Note: the PDK is modified. The flow below ran on ASAP7 with modified .lib files, in which the cells' delays, pin capacitances and power were randomly rescaled. The results are therefore not those of the original ASAP7. The other PDK files (.lef, .gds, wire RC) are unchanged.

`src/rtl/fifo_rd_stream_adapter.sv`:
```
// Read-end adapter for show-ahead FIFOs: pops via empty/rd_en and presents a
// registered valid/ready stream through a 2-entry head/skid buffer.

module fifo_rd_stream_adapter_chk (
   input  logic       clk_i,
   input  logic       rst_ni,
   input  logic [1:0] occupancy_i,
   input  logic       m_valid_i,
   input  logic       m_ready_i,
   input  logic       fifo_empty_i,
   input  logic       fifo_rd_en_i
);

   occ_upper_bound: assert property (@(posedge clk_i) disable iff (!rst_ni)
      occupancy_i <= 2'd2);
   occ_no_underflow: assert property (@(posedge clk_i) disable iff (!rst_ni)
      (occupancy_i == 2'd0) |-> !(m_valid_i && m_ready_i));
   valid_matches_occ: assert property (@(posedge clk_i) disable iff (!rst_ni)
      m_valid_i == (occupancy_i != 2'd0));
   no_pop_while_empty: assert property (@(posedge clk_i) disable iff (!rst_ni)
      fifo_empty_i |-> !fifo_rd_en_i);

endmodule

module fifo_rd_stream_adapter #(
   parameter int WIDTH = 10
) (
   input  logic             clk_i,
   input  logic             rst_ni,
   input  logic [WIDTH-1:0] fifo_data_i,
   input  logic             fifo_empty_i,
   output logic             fifo_rd_en_o,
   output logic             m_valid_o,
   output logic [WIDTH-1:0] m_data_o,
   input  logic             m_ready_i,
   output logic [1:0]       occupancy_o
);

   localparam logic [1:0] OCC_EMPTY = 2'd0;
   localparam logic [1:0] OCC_ONE   = 2'd1;
   localparam logic [1:0] OCC_TWO   = 2'd2;

   logic [1:0]       occ_q,   occ_d;
   logic             valid_q, valid_d;
   logic [WIDTH-1:0] head_q,  head_d;
   logic [WIDTH-1:0] skid_q,  skid_d;
   logic             push_s;
   logic             pop_s;

   // State register: occupancy, head, skid and the registered valid flag.
   always_ff @(posedge clk_i or negedge rst_ni) begin
      if (!rst_ni) begin
         occ_q   <= OCC_EMPTY;
         valid_q <= 1'b0;
         head_q  <= {WIDTH{1'b0}};
         skid_q  <= {WIDTH{1'b0}};
      end else begin
         occ_q   <= occ_d;
         valid_q <= valid_d;
         head_q  <= head_d;
         skid_q  <= skid_d;
      end
   end

   // Next-state: push comes from the FIFO pop, pop from the downstream handshake.
   always_comb begin
      occ_d  = occ_q;
      head_d = head_q;
      skid_d = skid_q;
      case (occ_q)
         OCC_EMPTY: begin
            if (push_s) begin
               occ_d  = OCC_ONE;
               head_d = fifo_data_i;
            end else begin
               occ_d  = OCC_EMPTY;
            end
         end
         OCC_ONE: begin
            if (push_s && !pop_s) begin
               occ_d  = OCC_TWO;
               skid_d = fifo_data_i;
            end else if (push_s && pop_s) begin
               head_d = fifo_data_i;
            end else if (pop_s) begin
               occ_d  = OCC_EMPTY;
            end else begin
               occ_d  = OCC_ONE;
            end
         end
         OCC_TWO: begin
            if (pop_s) begin
               occ_d  = OCC_ONE;
               head_d = skid_q;
            end else begin
               occ_d  = OCC_TWO;
            end
         end
         default: begin
            occ_d  = OCC_EMPTY;
         end
      endcase
      valid_d = (occ_d != OCC_EMPTY);
   end

   // Outputs: rd_en never looks at m_ready_i, only at empty and registered state.
   always_comb begin
      push_s = rst_ni && !fifo_empty_i && (occ_q < OCC_TWO);
      pop_s  = valid_q && m_ready_i;
   end

   assign fifo_rd_en_o = push_s;
   assign m_valid_o    = valid_q;
   assign m_data_o     = head_q;
   assign occupancy_o  = occ_q;

   fifo_rd_stream_adapter_chk u_chk (
      .clk_i        (clk_i),
      .rst_ni       (rst_ni),
      .occupancy_i  (occ_q),
      .m_valid_i    (valid_q),
      .m_ready_i    (m_ready_i),
      .fifo_empty_i (fifo_empty_i),
      .fifo_rd_en_i (push_s)
   );

endmodule

```
`config.mk`:
```
export PLATFORM = asap7
export DESIGN_NAME = fifo_rd_stream_adapter
export DESIGN_NICKNAME = d
export VERILOG_FILES = /design/src/rtl/fifo_rd_stream_adapter.sv
export SDC_FILE = /design/constraint.sdc
export NUM_CORES = 1
export LEC_CHECK = 0
export ABC_AREA = 1
export BUFFER_PORTS_ARGS = -buffer_cell BUFx2_ASAP7_75t_R
export CORE_MARGIN = 1
export CORE_UTILIZATION = 40
export CORNER = TC
export CTS_BUF_LIST = BUFx2_ASAP7_75t_R
export DETAILED_ROUTE_END_ITERATION = 10
export SLEW_MARGIN = 20
export SYNTH_ARGS = -nofsm -noshare
export SYNTH_HDL_FRONTEND = slang
export SYNTH_SLANG_ARGS = --single-unit
export TC_NLDM_LIB_FILES = /design/modified/asap7sc7p5t_AO_RVT_TT_nldm_211120.lib /design/modified/asap7sc7p5t_INVBUF_RVT_TT_nldm_220122.lib /design/modified/asap7sc7p5t_OA_RVT_TT_nldm_211120.lib /design/modified/asap7sc7p5t_SIMPLE_RVT_TT_nldm_211120.lib /design/modified/asap7sc7p5t_SEQ_RVT_TT_nldm_220123.lib
```
`constraint.sdc`:
```
# times in ps, capacitances in fF
create_clock -name clk_i -period 954 [get_ports clk_i]
set_clock_uncertainty 10 [all_clocks]
set_input_delay 95.4 -clock clk_i [delete_from_list [all_inputs] [get_ports clk_i]]
set_output_delay 95.4 -clock clk_i [all_outputs]
set_load 5 [all_outputs]
```
`asap7_excerpts/config.mk`:
```
# Some lines of asap7/config.mk
# The design's config.mk overrides what is set with ?=.
export DONT_USE_CELLS          = *x1p*_ASAP7* *xp*_ASAP7*
export DONT_USE_CELLS          += SDF* ICG*
export MIN_ROUTING_LAYER       ?= M2
export MIN_CLK_ROUTING_LAYER   ?= M4
export MAX_ROUTING_LAYER       ?= M7
```
`asap7_excerpts/tech.lef`:
```
# Some lines of asap7/lef/asap7_tech_1x_201209.lef
LAYER M2
  TYPE ROUTING ;
  DIRECTION HORIZONTAL ;
  WIDTH 0.018 ;
  PITCH 0.045 0.036 ;
END M2
LAYER M3
  TYPE ROUTING ;
  DIRECTION VERTICAL ;
  PITCH 0.036 ;
  WIDTH 0.018 ;
END M3
LAYER M4
  TYPE ROUTING ;
  DIRECTION HORIZONTAL ;
  PITCH 0.048 ;
  WIDTH 0.024 ;
END M4
LAYER M5
  TYPE ROUTING ;
  DIRECTION VERTICAL ;
  PITCH 0.048 ;
  WIDTH 0.024 ;
END M5
LAYER M6
  TYPE ROUTING ;
  DIRECTION HORIZONTAL ;
  PITCH 0.064 ;
  WIDTH 0.032 ;
END M6
LAYER M7
  TYPE ROUTING ;
  DIRECTION VERTICAL ;
  PITCH 0.064 ;
  WIDTH 0.032 ;
  TYPE ROUTING ;
  DIRECTION VERTICAL ;
END M7
# Some lines of asap7/lef/asap7sc7p5t_28_R_1x_220121a.lef
SITE asap7sc7p5t
  CLASS CORE ;
  SIZE 0.054 BY 0.270 ;
END asap7sc7p5t
```
`asap7_excerpts/setRC.tcl`:
```
# Some lines of asap7/setRC.tcl
# kohm/um and fF/um, for estimates until the routed wires are extracted.
set_layer_rc -layer M2 -resistance 4.62311E-02 -capacitance 1.84542E-01
set_layer_rc -layer M3 -resistance 3.63251E-02 -capacitance 1.53955E-01
set_layer_rc -layer M4 -resistance 2.03083E-02 -capacitance 1.89434E-01
set_layer_rc -layer M5 -resistance 1.93005E-02 -capacitance 1.71593E-01
set_layer_rc -layer M6 -resistance 1.18619E-02 -capacitance 1.76146E-01
set_layer_rc -layer M7 -resistance 1.25311E-02 -capacitance 1.47030E-01
set_wire_rc -signal -resistance 3.23151E-02 -capacitance 1.73323E-01
set_wire_rc -clock -resistance 5.13971E-02 -capacitance 1.44549E-01
```
`asap7_excerpts/modified/cells.lib`:
```
/* modified .lib (not the original values) */
/* Excerpt of the modified library that the flow read. It holds, for a selection of cell families,
   the type with the most total area after synthesis of the first run. It also covers part of the
   worst setup path after layout of the first run. Delay tables are given for some arcs of that
   path, cut to the rows and columns near its slews and loads. Further tables are examples, with
   their first few index points only. All files have the units and conditions of the first. Other
   cells, attributes and tables are omitted. */
/* /design/modified/asap7sc7p5t_AO_RVT_TT_nldm_211120.lib (modified) */
library (asap7sc7p5t_AO_RVT_TT_nldm_211120) {
  delay_model : table_lookup;
  capacitive_load_unit (1,ff);
  leakage_power_unit : "1pW";
  time_unit : "1ps";
  voltage_unit : "1V";
  nom_voltage : 0.7;
  lu_table_template (delay_template_7x7_x1) {
    variable_1 : input_net_transition;
    variable_2 : total_output_net_capacitance;
  }
  cell (AOI21x1_ASAP7_75t_R) {
    area : 0.11664;
    leakage_power () {
      value : 163.777;
    }
    pin (Y) {
      direction : output;
      function : "(!A1 * !B) + (!A2 * !B)";
      timing () {
        related_pin : "A1";
        timing_sense : negative_unate;
        timing_type : combinational;
        cell_rise (delay_template_7x7_x1) {
          index_1 ("5, 10");
          index_2 ("0.36, 0.72");
          values ( \
            "16.7769, 19.9144", \
            "19.3378, 22.4455" \
          );
        }
      }
    }
    pin (A1) {
      direction : input;
      capacitance : 0.990143;
    }
    pin (A2) {
      direction : input;
      capacitance : 0.857327;
    }
    pin (B) {
      direction : input;
      capacitance : 1.00959;
    }
  }
}
/* /design/modified/asap7sc7p5t_INVBUF_RVT_TT_nldm_220122.lib (modified) */
library (asap7sc7p5t_INVBUF_RVT_TT_nldm_211120) {
  lu_table_template (delay_template_7x7_x1) {
    variable_1 : input_net_transition;
    variable_2 : total_output_net_capacitance;
  }
  cell (BUFx2_ASAP7_75t_R) {
    area : 0.0729;
    pin (Y) {
      direction : output;
      function : "A";
      timing () {
        related_pin : "A";
        timing_sense : positive_unate;
        timing_type : combinational;
        cell_fall (delay_template_7x7_x1) {
          index_1 ("20, 40, 80");
          index_2 ("2.88, 5.76");
          values ( \
            "48.0062, 57.3077", \
            "59.8247, 69.2832", \
            "76.155, 86.1004" \
          );
        }
      }
    }
    pin (A) {
      direction : input;
      capacitance : 0.464823;
    }
  }
  cell (BUFx6f_ASAP7_75t_R) {
    area : 0.1458;
    leakage_power () {
      value : 969.975;
    }
    pin (Y) {
      direction : output;
      function : "A";
    }
    pin (A) {
      direction : input;
      capacitance : 1.0465;
    }
  }
  cell (INVx1_ASAP7_75t_R) {
    area : 0.04374;
    leakage_power () {
      value : 97.2017;
    }
    pin (Y) {
      direction : output;
      function : "!A";
      timing () {
        related_pin : "A";
        timing_sense : negative_unate;
        timing_type : combinational;
        cell_fall (delay_template_7x7_x1) {
          index_1 ("160, 320");
          index_2 ("0.72, 1.44, 2.88");
          values ( \
            "42.56, 59.0415, 83.8508", \
            "54.068, 76.5429, 110.726" \
          );
        }
      }
    }
    pin (A) {
      direction : input;
      capacitance : 0.632327;
    }
  }
}
/* /design/modified/asap7sc7p5t_OA_RVT_TT_nldm_211120.lib (modified) */
library (asap7sc7p5t_OA_RVT_TT_nldm_211120) {
  lu_table_template (delay_template_7x7_x1) {
    variable_1 : input_net_transition;
    variable_2 : total_output_net_capacitance;
  }
  cell (OAI21x1_ASAP7_75t_R) {
    area : 0.11664;
    leakage_power () {
      value : 190.516;
    }
    pin (Y) {
      direction : output;
      function : "(!A1 * !A2) + (!B)";
      timing () {
        related_pin : "A1";
        timing_sense : negative_unate;
        timing_type : combinational;
        cell_rise (delay_template_7x7_x1) {
          index_1 ("5, 10");
          index_2 ("0.72, 1.44");
          values ( \
            "20.2499, 25.8355", \
            "23.2233, 28.8649" \
          );
        }
      }
    }
    pin (A1) {
      direction : input;
      capacitance : 0.934416;
    }
    pin (A2) {
      direction : input;
      capacitance : 0.800097;
    }
    pin (B) {
      direction : input;
      capacitance : 1.05058;
    }
  }
}
/* /design/modified/asap7sc7p5t_SIMPLE_RVT_TT_nldm_211120.lib (modified) */
library (asap7sc7p5t_SIMPLE_RVT_TT_nldm_211120) {
  lu_table_template (delay_template_7x7_x1) {
    variable_1 : input_net_transition;
    variable_2 : total_output_net_capacitance;
  }
  power_lut_template (power_template_7x7_x1) {
    variable_1 : input_transition_time;
    variable_2 : total_output_net_capacitance;
  }
  cell (AND3x1_ASAP7_75t_R) {
    area : 0.08748;
    leakage_power () {
      value : 207.566;
    }
    pin (Y) {
      direction : output;
      function : "(A * B * C)";
      timing () {
        related_pin : "A";
        timing_sense : positive_unate;
        timing_type : combinational;
        cell_rise (delay_template_7x7_x1) {
          index_1 ("5, 10");
          index_2 ("0.72, 1.44");
          values ( \
            "23.2174, 27.2267", \
            "24.5909, 28.6504" \
          );
        }
      }
      internal_power () {
        related_pin : "C";
        rise_power (power_template_7x7_x1) {
          index_1 ("5, 10");
          index_2 ("0.72, 1.44");
          values ( \
            "0.0951883, 0.0993406", \
            "0.0920581, 0.0960201" \
          );
        }
      }
    }
    pin (A) {
      direction : input;
      capacitance : 0.719501;
    }
    pin (B) {
      direction : input;
      capacitance : 0.674678;
    }
    pin (C) {
      direction : input;
      capacitance : 0.673794;
    }
  }
  cell (NAND2x1_ASAP7_75t_R) {
    area : 0.08748;
    leakage_power () {
      value : 220.79;
    }
    pin (Y) {
      direction : output;
      function : "(!A) + (!B)";
      timing () {
        related_pin : "A";
        timing_sense : negative_unate;
        timing_type : combinational;
        cell_rise (delay_template_7x7_x1) {
          index_1 ("5, 10");
          index_2 ("0.72, 1.44, 2.88");
          values ( \
            "19.5089, 25.0816, 35.9509", \
            "22.7339, 28.4895, 39.3225" \
          );
        }
      }
    }
    pin (A) {
      direction : input;
      capacitance : 1.14861;
    }
    pin (B) {
      direction : input;
      capacitance : 1.14878;
    }
  }
  cell (NOR2x2_ASAP7_75t_R) {
    area : 0.1458;
    leakage_power () {
      value : 234.7;
    }
    pin (Y) {
      direction : output;
      function : "(!A * !B)";
      timing () {
        related_pin : "A";
        timing_sense : negative_unate;
        timing_type : combinational;
        cell_rise (delay_template_7x7_x1) {
          index_1 ("5, 10, 20");
          index_2 ("1.44, 2.88");
          values ( \
            "13.1946, 17.2414", \
            "15.3047, 19.3777", \
            "18.633, 23.1823" \
          );
        }
      }
      internal_power () {
        related_pin : "B";
        rise_power (power_template_7x7_x1) {
          index_1 ("5, 10");
          index_2 ("1.44, 2.88, 5.76");
          values ( \
            "0.372737, 0.377688, 0.383981", \
            "0.363858, 0.372602, 0.380673" \
          );
        }
      }
    }
    pin (A) {
      direction : input;
      capacitance : 2.06595;
    }
    pin (B) {
      direction : input;
      capacitance : 2.19439;
    }
  }
  cell (TIEHIx1_ASAP7_75t_R) {
    area : 0.04374;
    leakage_power () {
      value : 1.35032;
    }
    pin (H) {
      direction : output;
      function : "1";
    }
  }
}
/* /design/modified/asap7sc7p5t_SEQ_RVT_TT_nldm_220123.lib (modified) */
library (asap7sc7p5t_SEQ_RVT_TT_nldm_220123) {
  lu_table_template (delay_template_7x7) {
    variable_1 : input_net_transition;
    variable_2 : total_output_net_capacitance;
  }
  power_lut_template (passive_power_template_7x1) {
    variable_1 : input_transition_time;
  }
  cell (DFFASRHQNx1_ASAP7_75t_R) {
    area : 0.37908;
    leakage_power () {
      value : 548.255;
    }
    pin (QN) {
      direction : output;
      function : "IQN";
      timing () {
        related_pin : "CLK";
        timing_sense : non_unate;
        timing_type : rising_edge;
        cell_rise (delay_template_7x7) {
          index_1 ("20, 40, 80");
          index_2 ("11.52, 23.04, 46.08");
          values ( \
            "158.404, 225.341, 358.691", \
            "166.513, 233.679, 366.587", \
            "178.076, 245.198, 378.369" \
          );
        }
      }
    }
    pin (CLK) {
      direction : input;
      capacitance : 0.370319;
      internal_power () {
        when : "(!D * !RESETN * !SETN * !QN)";
        rise_power (passive_power_template_7x1) {
          index_1 ("5, 10");
          values ( \
            "0.291045, 0.287878" \
          );
        }
      }
    }
    pin (D) {
      direction : input;
      capacitance : 0.449343;
    }
    pin (RESETN) {
      direction : input;
      capacitance : 0.591832;
    }
    pin (SETN) {
      direction : input;
      capacitance : 0.86356;
    }
    ff (IQN,IQNN) {
      clear : "!SETN";
      clocked_on : "CLK";
      next_state : "!D";
      preset : "!RESETN";
    }
  }
}
```
(results with the modified .lib)
* Word-level counts from Yosys, hierarchy flattened
Index checks and enable logic that the tools add are counted.
Word-level totals: flip-flop bits (word level) 23, logic and storage cells 34
Cells by class: $lt $le $gt $ge 1, equal/unequal tests 6, mux-type cells 11, reduce and logical (&&, ||, !) cells 12
Operators by type and width (number):
- 2-to-1 mux 10 bit | 4
- case mux 10 bit (3 select lines) | 1
- != test 2 bit (second input constant) | 4
- 2-to-1 mux 2 bit | 3
- case mux 2 bit (3 select lines) | 1
- logical AND 1 bit | 5
- AND reduction 5 bit | 1
- nonzero test 3 bit | 1
- equality test 2 x 1 -> 1 bit (second input constant) | 1
- equality test 2 bit (second input constant) | 1
- zero test 1 bit | 2
- zero test 2 bit | 1
- < comparator 2 bit (second input constant) | 1
- 2-to-1 mux 1 bit | 2
- AND reduction 2 bit | 1
- nonzero test 2 bit | 1

* Logic depth before layout (Yosys ltp)
Gate-level depths: netlist of the first run.
depth in word-level cells 8, mapped depth 7

* Least setup slack after synthesis of the first run
No wires, ideal clock.
path kind register -> register, from reg occ_q[1] (netlist: occupancy_o[1]), to reg head_q[0] (netlist: m_data_o[0]), arrival time 320.8 ps, required time 905.7 ps, slack 584.9 ps, stages on the path, launching flop included 8, path buffers 1, cells stage by stage DFFASRHQNx1 > INVx4 > AND2x4 > NOR2x2 > NOR2x2 > BUFx12f > NOR2x2 > NOR2x2
On the way: cells in the longest elaborated chain, start to end 5, elaborated cells between the ends (all ways) 14
Ends and longest elaborated chain:
- start, declared | line 43 | logic [1:0] occ_q, occ_d;
- start signal, assigned | line 53 | occ_q <= OCC_EMPTY;
- start signal, assigned | line 58 | occ_q <= occ_d;
- < comparator 2 bit | line 108 | push_s = rst_ni && !fifo_empty_i && (occ_q < OCC_TWO);
- logical AND 1 bit | line 108
- logical AND 1 bit, on equally long branches | line 83, 80
- != test 2 bit (no line)
- AND reduction 5 bit (no line)
- end signal, assigned | line 55 | head_q <= {WIDTH{1'b0}};
- end, declared | line 45 | logic [WIDTH-1:0] head_q, head_d;
Several ways; a longest one is shown, not always the timed one. A chain may end at the register's enable or synchronous reset.

* Final worst setup path of the first run
from reg occ_q[0] (netlist: occupancy_o[0]), to out occupancy_o[0]
RTL lines:
- end, declared | line 36 | output logic [1:0] occupancy_o
No word-level cell between the ends.

* The excerpt's cells in the synthesized netlist of the first run
Instances and area:
- DFFASRHQNx1 | number 23, total area 8.719 µm²
- NOR2x2 | number 24, total area 3.499 µm²
- AND3x1 | number 20, total area 1.750 µm²
- INVx1 | number 34, total area 1.487 µm²
- OAI21x1 | number 11, total area 1.283 µm²
- AOI21x1 | number 10, total area 1.166 µm²
- BUFx6f | number 2, total area 0.292 µm²
- NAND2x1 | number 1, total area 0.087 µm²
- TIEHIx1 | number 1, total area 0.044 µm²
- types not in the excerpt (10) | number 27, total area 2.901 µm²
- all cells | number 153, total area 21.228 µm²

* Slew, load and delay along the final worst setup path of the first run
Loads are pin plus wire capacitance. Wire resistance can move a delay away from a plain table lookup.
Start of the path: path kind register -> output, clock arrival at the launching flip-flop 83.9 ps
Arc by arc:
- DFFASRHQNx1 | timing arc CLK to QN, edges rise to rise, input wire delay 0.0 ps, input slew 59.2 ps, load capacitance 14.77 fF, arc delay 189.2 ps
- INVx1 | timing arc A to Y, edges rise to fall, input wire delay 3.8 ps, input slew 212.7 ps, load capacitance 0.51 fF, arc delay 41.0 ps
- BUFx2 | timing arc A to Y, edges fall to fall, input wire delay 0.0 ps, input slew 59.6 ps, load capacitance 5.14 fF, arc delay 75.2 ps
End of the path: arrival time 393.6 ps, required time 848.6 ps, slack 455.0 ps

(results with the modified .lib)
==> results of run 1 <==
==> Yosys cell counts (2+ instances only) <==
master       instances  share of area, %
NOR2x2              24                16
NOR2x1               2              0.82
AND2x4               4               2.7
AOI21x1             10               5.5
DFFASRHQNx1         23                41
OAI21x1             11               6.0
BUFx6f               2               1.4
AND2x2              12               4.9
BUFx3                2              0.82
INVx1               34               7.0
BUFx4f               2               1.1
AND3x1              20               8.2
==> metal layers <==
metal,routed length [um],global-route usage (%),vias to the layer above
M7,0,0,-
M6,0,0,0
M5,23,2.37,0
M4,16,1.51,21
M3,150,9.27,48
M2,129,10.7,650
M1,-,-,524
==> worst min-delay path by stage <==
stage,from,end
final,rst_ni,skid_q[1]
after CTS,rst_ni,skid_q[4]
after global placement,skid_q[8],skid_q[8]
after detailed placement,skid_q[9],skid_q[9]
after floorplan,rst_ni,m_data_o[0]
after global routing,rst_ni,skid_q[4]
==> critical path, stage by stage (launching register included) <==
cell and delay, ps:
DFFASRHQNx1 189, INVx1 41, BUFx2 75
==> flip-flops by register name, indices dropped and copies added (netlist names) <==
name and flops:
occupancy_o 2, m_data_o 10, skid_q 10, m_valid_o 1
==> metrics by stage <==
| step | instance area (um^2) | instances |
|---|---|---|
| after floorplan | 22.2 | 175 |
| after global placement | 24.7 | 247 |
| after detailed placement | 24.7 | 247 |
| after CTS | 25.0 | 251 |
| after global routing | 25.0 | 251 |
| final | 25.0 | 251 |
==> layout by cell type (no fill, tap or decap) <==
cell	instances
INVx1	34
BUFx2	31
NOR2x2	24
DFFASRHQNx1	23
TIEHIx1	23
AND3x1	20
AND2x2	12
OAI21x1	11
AOI21x1	10
AND2x4	4
NOR2x1	2
INVx3	1
INVx4	1
AND3x4	1
NAND2x1	1
INVx2	1
==> where the power goes <==
group	switching (mW)	total, mW	internal [mW]
registers	0.0108	0.0655	0.0547
logic	0.0660	0.100	0.0340
clock network	0.00724	0.0101	0.00284
total	0.0841	0.176	0.0915
==> cell families (layout without fill, tap and decap cells) <==
logic type             Yosys count  in the layout  synth area share (%)
AND/OR/NAND/NOR                 64             64                  34.6
AO/OA/AOI/OAI                   21             21                  11.5
flip-flops                      23             23                  41.1
other                            1             23                 0.206
buffers and inverters           44             68                  12.6
==> final cells by class <==
type / instances / area, um^2 / share of cell area, %
Tie cell: 23 / 1.01 / 4.02
Multi-Input combinational cell: 85 / 9.80 / 39.2
Timing Repair Buffer: 27 / 1.97 / 7.87
Sequential cell: 23 / 8.72 / 34.9
Inverter: 37 / 1.71 / 6.82
Clock buffer: 4 / 0.292 / 1.17
Tap cell: 52 / 1.52 / 6.06
==> metrics, run 1 <==
status=finished clean; cts hold-fix bufs=0; Remaining DRCs=0; share of cells above drive strength 1=37.7%; Max IR drop VDD=1120 uV; CTS max path bufs=2; post-synthesis cell type count=19; post-CTS setup buffer count=0; RR Startpoint=occupancy_o[1]; fin. max-slew vios=0; Rows=26; Final Power=176 uW; vias in the first global route=1,265; via count=1,243; sequential element share of the synthesized area=41.1%; I/O pin count=28; Post-synth top flop=DFFASRHQNx1; crit path from=occupancy_o[0]; ys async rst share=100%; Setup Slack @ Placement=412 ps; largest net degree at the start of global routing=26; Worst EP arrival=394 ps; RSZ-0062 raised after global routing=no; 1st-pass router iterations=4; drt wl/cell=1.27 um; gr usage total=4.86%; Root Driver=BUFx2; Clk Latency, worst-skew pair=84 ps; antenna cells=0; register bit total from synthesis=23; Crit Path Category=reg -> out; IO Port Bufs=27; final hold vios=0; Final nets=214; final RePlAce weighted congestion=0.519; final hold slack=10.3 ps; Filler cells=249; share of the core filled with cells=49.2%; hpwl dp=269 um; count of final setup violators=0; crit-path max FO=15; Startpoint Class=flip-flop; H-tree depth=1; Peak Freq=2000 MHz; Final period util=52.3%; Worst EP required=849 ps; crit end category=output pin; Mapped Cells=153; remaining global-route overflow=0; Fin Setup TNS=0 ps; Pwr Density=7020 nW/um^2; CTS tree=done; first-pass GRT wire length=547 um; Resize count post-CTS=0; Synthesis Warnings=1; Avg Cell Area, Syn=0.139 um^2; TritonCTS Buffers=3; vias per cell=4.95; Initial Util=41.8%; ANT nets after route=0; core area=50.8 um^2; Area Overhead vs Synth=17.8%; Die Y-Extent=9.28 um; R2R cell count=6; die footprint=86.2 um^2; max-cap viol count=0; worst setup margin=455 ps; Worst setup endpoint=occupancy_o[0]; drt initial violations=20; Leak=30.0 nW; final WL=319 um; max_slew headroom=33.5%; Least-Margin Pin Slew=213 ps; Die W=9.28 um; Synth Cell Area=21.2 um^2; CTS sink cnt=23; minimum clock period=499 ps; CTS clock-pin slew for the worst setup and hold paths=61 ps; Tightest Hold Check Type=in -> async; Worst R2R Setup Slack=456 ps; terminus of the critical flop-to-flop path=m_valid_o
(Power assumes the default switching activity.)
==> inputs of run 2 (changes only) <==
==> constraint.sdc (replaced) <==
# times in ps, capacitances in fF
create_clock -name clk_i -period 510 [get_ports clk_i]
set_clock_uncertainty 10 [all_clocks]
set_input_delay 51 -clock clk_i [delete_from_list [all_inputs] [get_ports clk_i]]
set_output_delay 51 -clock clk_i [all_outputs]
set_load 5 [all_outputs]
(results with the modified .lib)
==> run 2 against run 1 <==
  * Core utilization up 0.95 points
  * Worst hold slack worse by 7.1 ps
  * Sequential power rose by 82%
  * Wire length up 3.1%
  * Critical path type unchanged
==> metrics, run 2 (synthesis results as in run 1) <==
Area Overhead vs Synth=20.1%; area post-placement=25.0 um^2; Worst EP required=449 ps; final hold vios=0; Fin Setup TNS=0 ps; largest net degree at the start of global routing=25; GRT Max-Usage Layer=M2; M4 WL=20 um; most frequent cells in the layout=34 x INVx1, 34 x BUFx2, 24 x NOR2x2; Final Power=331 uW; CTS tree=done; ANT nets after route=0; Peak Freq=2090 MHz; Max IR drop VDD=2840 uV; Remaining DRCs=0; Startpoint Class=flip-flop; Resize count post-CTS=0; count of final setup violators=0; die footprint=86.2 um^2; 1st-pass router iterations=3; Pwr Density=13,000 nW/um^2; core area=50.8 um^2; Least-Margin Pin Slew=201 ps; crit end category=output pin; worst setup margin=31.7 ps; Rows=26; antenna cells=0; Final period util=93.8%; Root Driver=BUFx2; fin. max-slew vios=0; Tightest Hold Check Type=in -> reg; Setup Slack @ Placement=70.2 ps; hpwl dp=274 um; Leak=31.3 nW; max-cap viol count=0; H-tree depth=1; final WL=329 um; IO Port Bufs=27; gr usage total=5.24%; remaining global-route overflow=0; M4 Use GR=1.65%; final RePlAce weighted congestion=0.492; Final nets=220; Crit Path Category=reg -> out; Worst EP arrival=417 ps; via count=1,280; I/O pin count=28; share of cells above drive strength 1=39.5%; drt wl/cell=1.28 um; Initial Util=41.8%; first-pass GRT wire length=580 um; WL M2=131 um; final instance area=25.5 um^2; CTS clock-pin slew for the worst setup and hold paths=61 ps; status=finished clean; M3 WL post-DR=154 um; Die W=9.28 um; CTS sink cnt=23; Clk Latency, worst-skew pair=86 ps; crit-path max FO=9; M2 Usage GRT=11.4%; RSZ-0062 raised after global routing=no; minimum clock period=478 ps; drt initial violations=17; TritonCTS Buffers=3; max_slew headroom=37.2%; vias in the first global route=1,326; Die Y-Extent=9.28 um; CTS max path bufs=2; M3 global-route usage=9.92%; vias per cell=4.98
## run 2: final timing paths
kind | slack (ps) | depth (start not counted) | endpoint | startpoint
max | 32 | 3 | occupancy_o[0] | occupancy_o[0]
min | 3 | 4 | skid_q[4] | fifo_data_i[4]
max reg2reg | 55 | 6 | m_valid_o | occupancy_o[1]
min reg2reg | 78 | 1 | skid_q[2] | skid_q[2]
max in group asynchronous | 430 | 3 | m_data_o[9] | rst_ni
min in group asynchronous | 22 | 3 | m_data_o[1] | rst_ni
## run 2: where the power goes
part	total [mW]	switching [mW]	internal, mW
sequential	0.119	0.0172	0.102
clock	0.0193	0.0140	0.00530
combinational	0.193	0.127	0.0652
## run 2: final cells by class
cell class | count | area, um^2
well taps | 52 | 1.52
repair buffers | 33 | 2.45
fillers | 275 | 25.3
multi-input cells | 85 | 9.80
flip-flops and latches | 23 | 8.72
clock buffers | 4 | 0.292
tie cells | 23 | 1.01
inverters | 37 | 1.71
## run 2: critical path, stage by stage (launching register included)
cell,delay [ps]
DFFASRHQNx1,150
BUFx3,88
INVx1,29
BUFx2,61
## run 2: metal layers
metal | vias up | share of wire [%]
M7 | - | 0
M6 | 0 | 0
M5 | 0 | 7.0
M4 | 23 | 6.1
M3 | 60 | 47
M2 | 661 | 40
M1 | 536 | -
## run 2: what timing repair did
| action | CTS | global route |
|---|---|---|
| setup buffers | 0 | 0 |
| hold endpoints to repair | 24 | 1 |
| hold buffers | 2 | 1 |
| endpoints found under the setup margin | 0 | 0 |
## run 2: per-stage QoR
stage | instances | utilization (%) | hold WS, ps
floorplan | 175 | - | 10.1
global placement | 250 | 49.2 | 79.7
detailed placement | 250 | 49.2 | 80.4
CTS | 256 | 50.0 | 0.713
global route | 257 | 50.2 | 0.709
finish | 257 | 50.2 | 3.18
==> inputs of run 3 (changes only) <==
--- a/config.mk
+++ b/config.mk
@@ -10,7 +10,7 @@
 export CORE_MARGIN = 1
 export CORE_UTILIZATION = 40
 export CORNER = TC
-export CTS_BUF_LIST = BUFx2_ASAP7_75t_R
+export CTS_BUF_LIST = BUFx8_ASAP7_75t_R
 export DETAILED_ROUTE_END_ITERATION = 10
 export SLEW_MARGIN = 20
 export SYNTH_ARGS = -nofsm -noshare
(results with the modified .lib)
==> run 3 against run 2 <==
  * Fmax is 2.8% higher
  * Sequential power hardly changed
  * Sequential cell count stayed put
  * Register-to-register slack better by 8 ps
  * First-iteration DRC count is 53% higher
  * Global-route usage is 0.083 points higher
  * Via count is 0.94% lower
  * Die area stayed put
  * Wire length is 1.5% higher
  * Sequential share of layout area is 0.078 points lower
  * Combinational power hardly changed
  * Setup slack better by 13 ps
  * Largest cell class unchanged
==> metrics, run 3 (synthesis results as in run 1) <==
status=finished clean; Max IR drop VDD=2870 uV; Critical Path Max Stage Delay=140 ps; Die W=9.28 um; die footprint=86.2 um^2; Peak Freq=2150 MHz; minimum clock period=465 ps; CTS clock-pin slew for the worst setup and hold paths=27 ps; Crit Path Category=reg -> out; antenna cells=0; RSZ-0062 raised after global routing=no; final instance area=25.5 um^2; I/O pin count=28; Worst EP arrival=404 ps; Final period util=91.2%; Least-Margin Pin Slew=200 ps; Area Overhead vs Synth=20.3%; Leak=31.9 nW; crit path from=occupancy_o[0]; R2R cell count=6; Resize count post-CTS=0; Die Y-Extent=9.28 um; area post-placement=25.0 um^2; vias per cell=4.99; crit path max-delay cell type=DFFASRHQNx1; post-CTS setup buffer count=0; vias in the first global route=1,324; Worst R2R Setup Slack=62 ps; share of the core filled with cells=50.3%; crit end category=output pin; critical path cell sequence=BUFx3 > INVx1 > BUFx2; drt initial violations=26; final hold vios=0; Final Power=341 uW; most frequent cells in the layout=35 x INVx1, 27 x BUFx2, 24 x NOR2x2; RR Startpoint=occupancy_o[1]; count of final setup violators=0; terminus of the critical flop-to-flop path=m_valid_o; final RePlAce weighted congestion=0.492; fin. max-slew vios=0; share of cells above drive strength 1=38.1%; via count=1,268; Startpoint Class=flip-flop; CTS max path bufs=2; Clk Latency, worst-skew pair=84 ps; gr usage total=5.32%; Root Driver=BUFx8; IO Port Bufs=27; Final nets=217; CTS tree=done; 1st-pass router iterations=3; max-cap viol count=0; most common cell after layout, fill and taps aside=INVx1; Pwr Density=13,300 nW/um^2; max_slew headroom=37.4%; Initial Util=41.8%; first-pass GRT wire length=587 um; cts hold-fix bufs=0; drt wl/cell=1.31 um; Fin Setup TNS=0 ps; Remaining DRCs=0; Rows=26; final WL=334 um; Tightest Hold Check Type=in -> async; crit-path max FO=9; core area=50.8 um^2; TritonCTS Buffers=3; Worst EP required=449 ps; H-tree depth=1; remaining global-route overflow=0; CTS sink cnt=23; ANT nets after route=0; hpwl dp=274 um; largest net degree at the start of global routing=25
## run 3: area by class of cell
cell class,count,area (um^2)
fillers,279,25.3
multi-input cells,85,9.80
flip-flops and latches,23,8.72
repair buffers,30,2.23
inverters,37,1.71
well taps,52,1.52
tie cells,23,1.01
clock buffers,3,0.525
clock inverters,1,0.0437
## run 3: worst max path at each step
stage	to	slack (ps)	cells past startpoint
6_report	occupancy_o[0]	45	3
5_1_grt	occupancy_o[0]	37	3
4_1_cts	occupancy_o[0]	46	3
3_5_place_dp	m_valid_o	70	6
3_3_place_gp	m_valid_o	78	6
2_1_floorplan	m_data_o[0]	141	7
## run 3: power breakdown
part / internal, mW / switching (mW) / total (mW)
Clock: 0.0136 / 0.0148 / 0.0284
Combinational: 0.0650 / 0.127 / 0.192
Sequential: 0.103 / 0.0174 / 0.120
## run 3: layer usage
layer | GRT usage, % | wire (um) | up-vias
M2 | 11.5 | 128 | 652
M7 | 0 | 0 | -
M3 | 10.0 | 158 | 63
M1 | - | - | 530
M5 | 2.86 | 22 | 0
M4 | 1.79 | 25 | 23
M6 | 0 | 0 | 0
## run 3: stage by stage
step / hold WS, ps / instances / worst slack [ps]
3_3_place_gp: 79.7 / 250 / 78.5
2_1_floorplan: 10.1 / 175 / 141
4_1_cts: 5.05 / 254 / 46.3
6_report: 3.38 / 254 / 44.8
3_5_place_dp: 80.4 / 250 / 70.2
5_1_grt: 6.23 / 254 / 36.8
## run 3: worst max-delay path: cells and delay by family (launching register included)
kind	cells	cell delay, ps
buffers and inverters	3	178
DFF	1	140
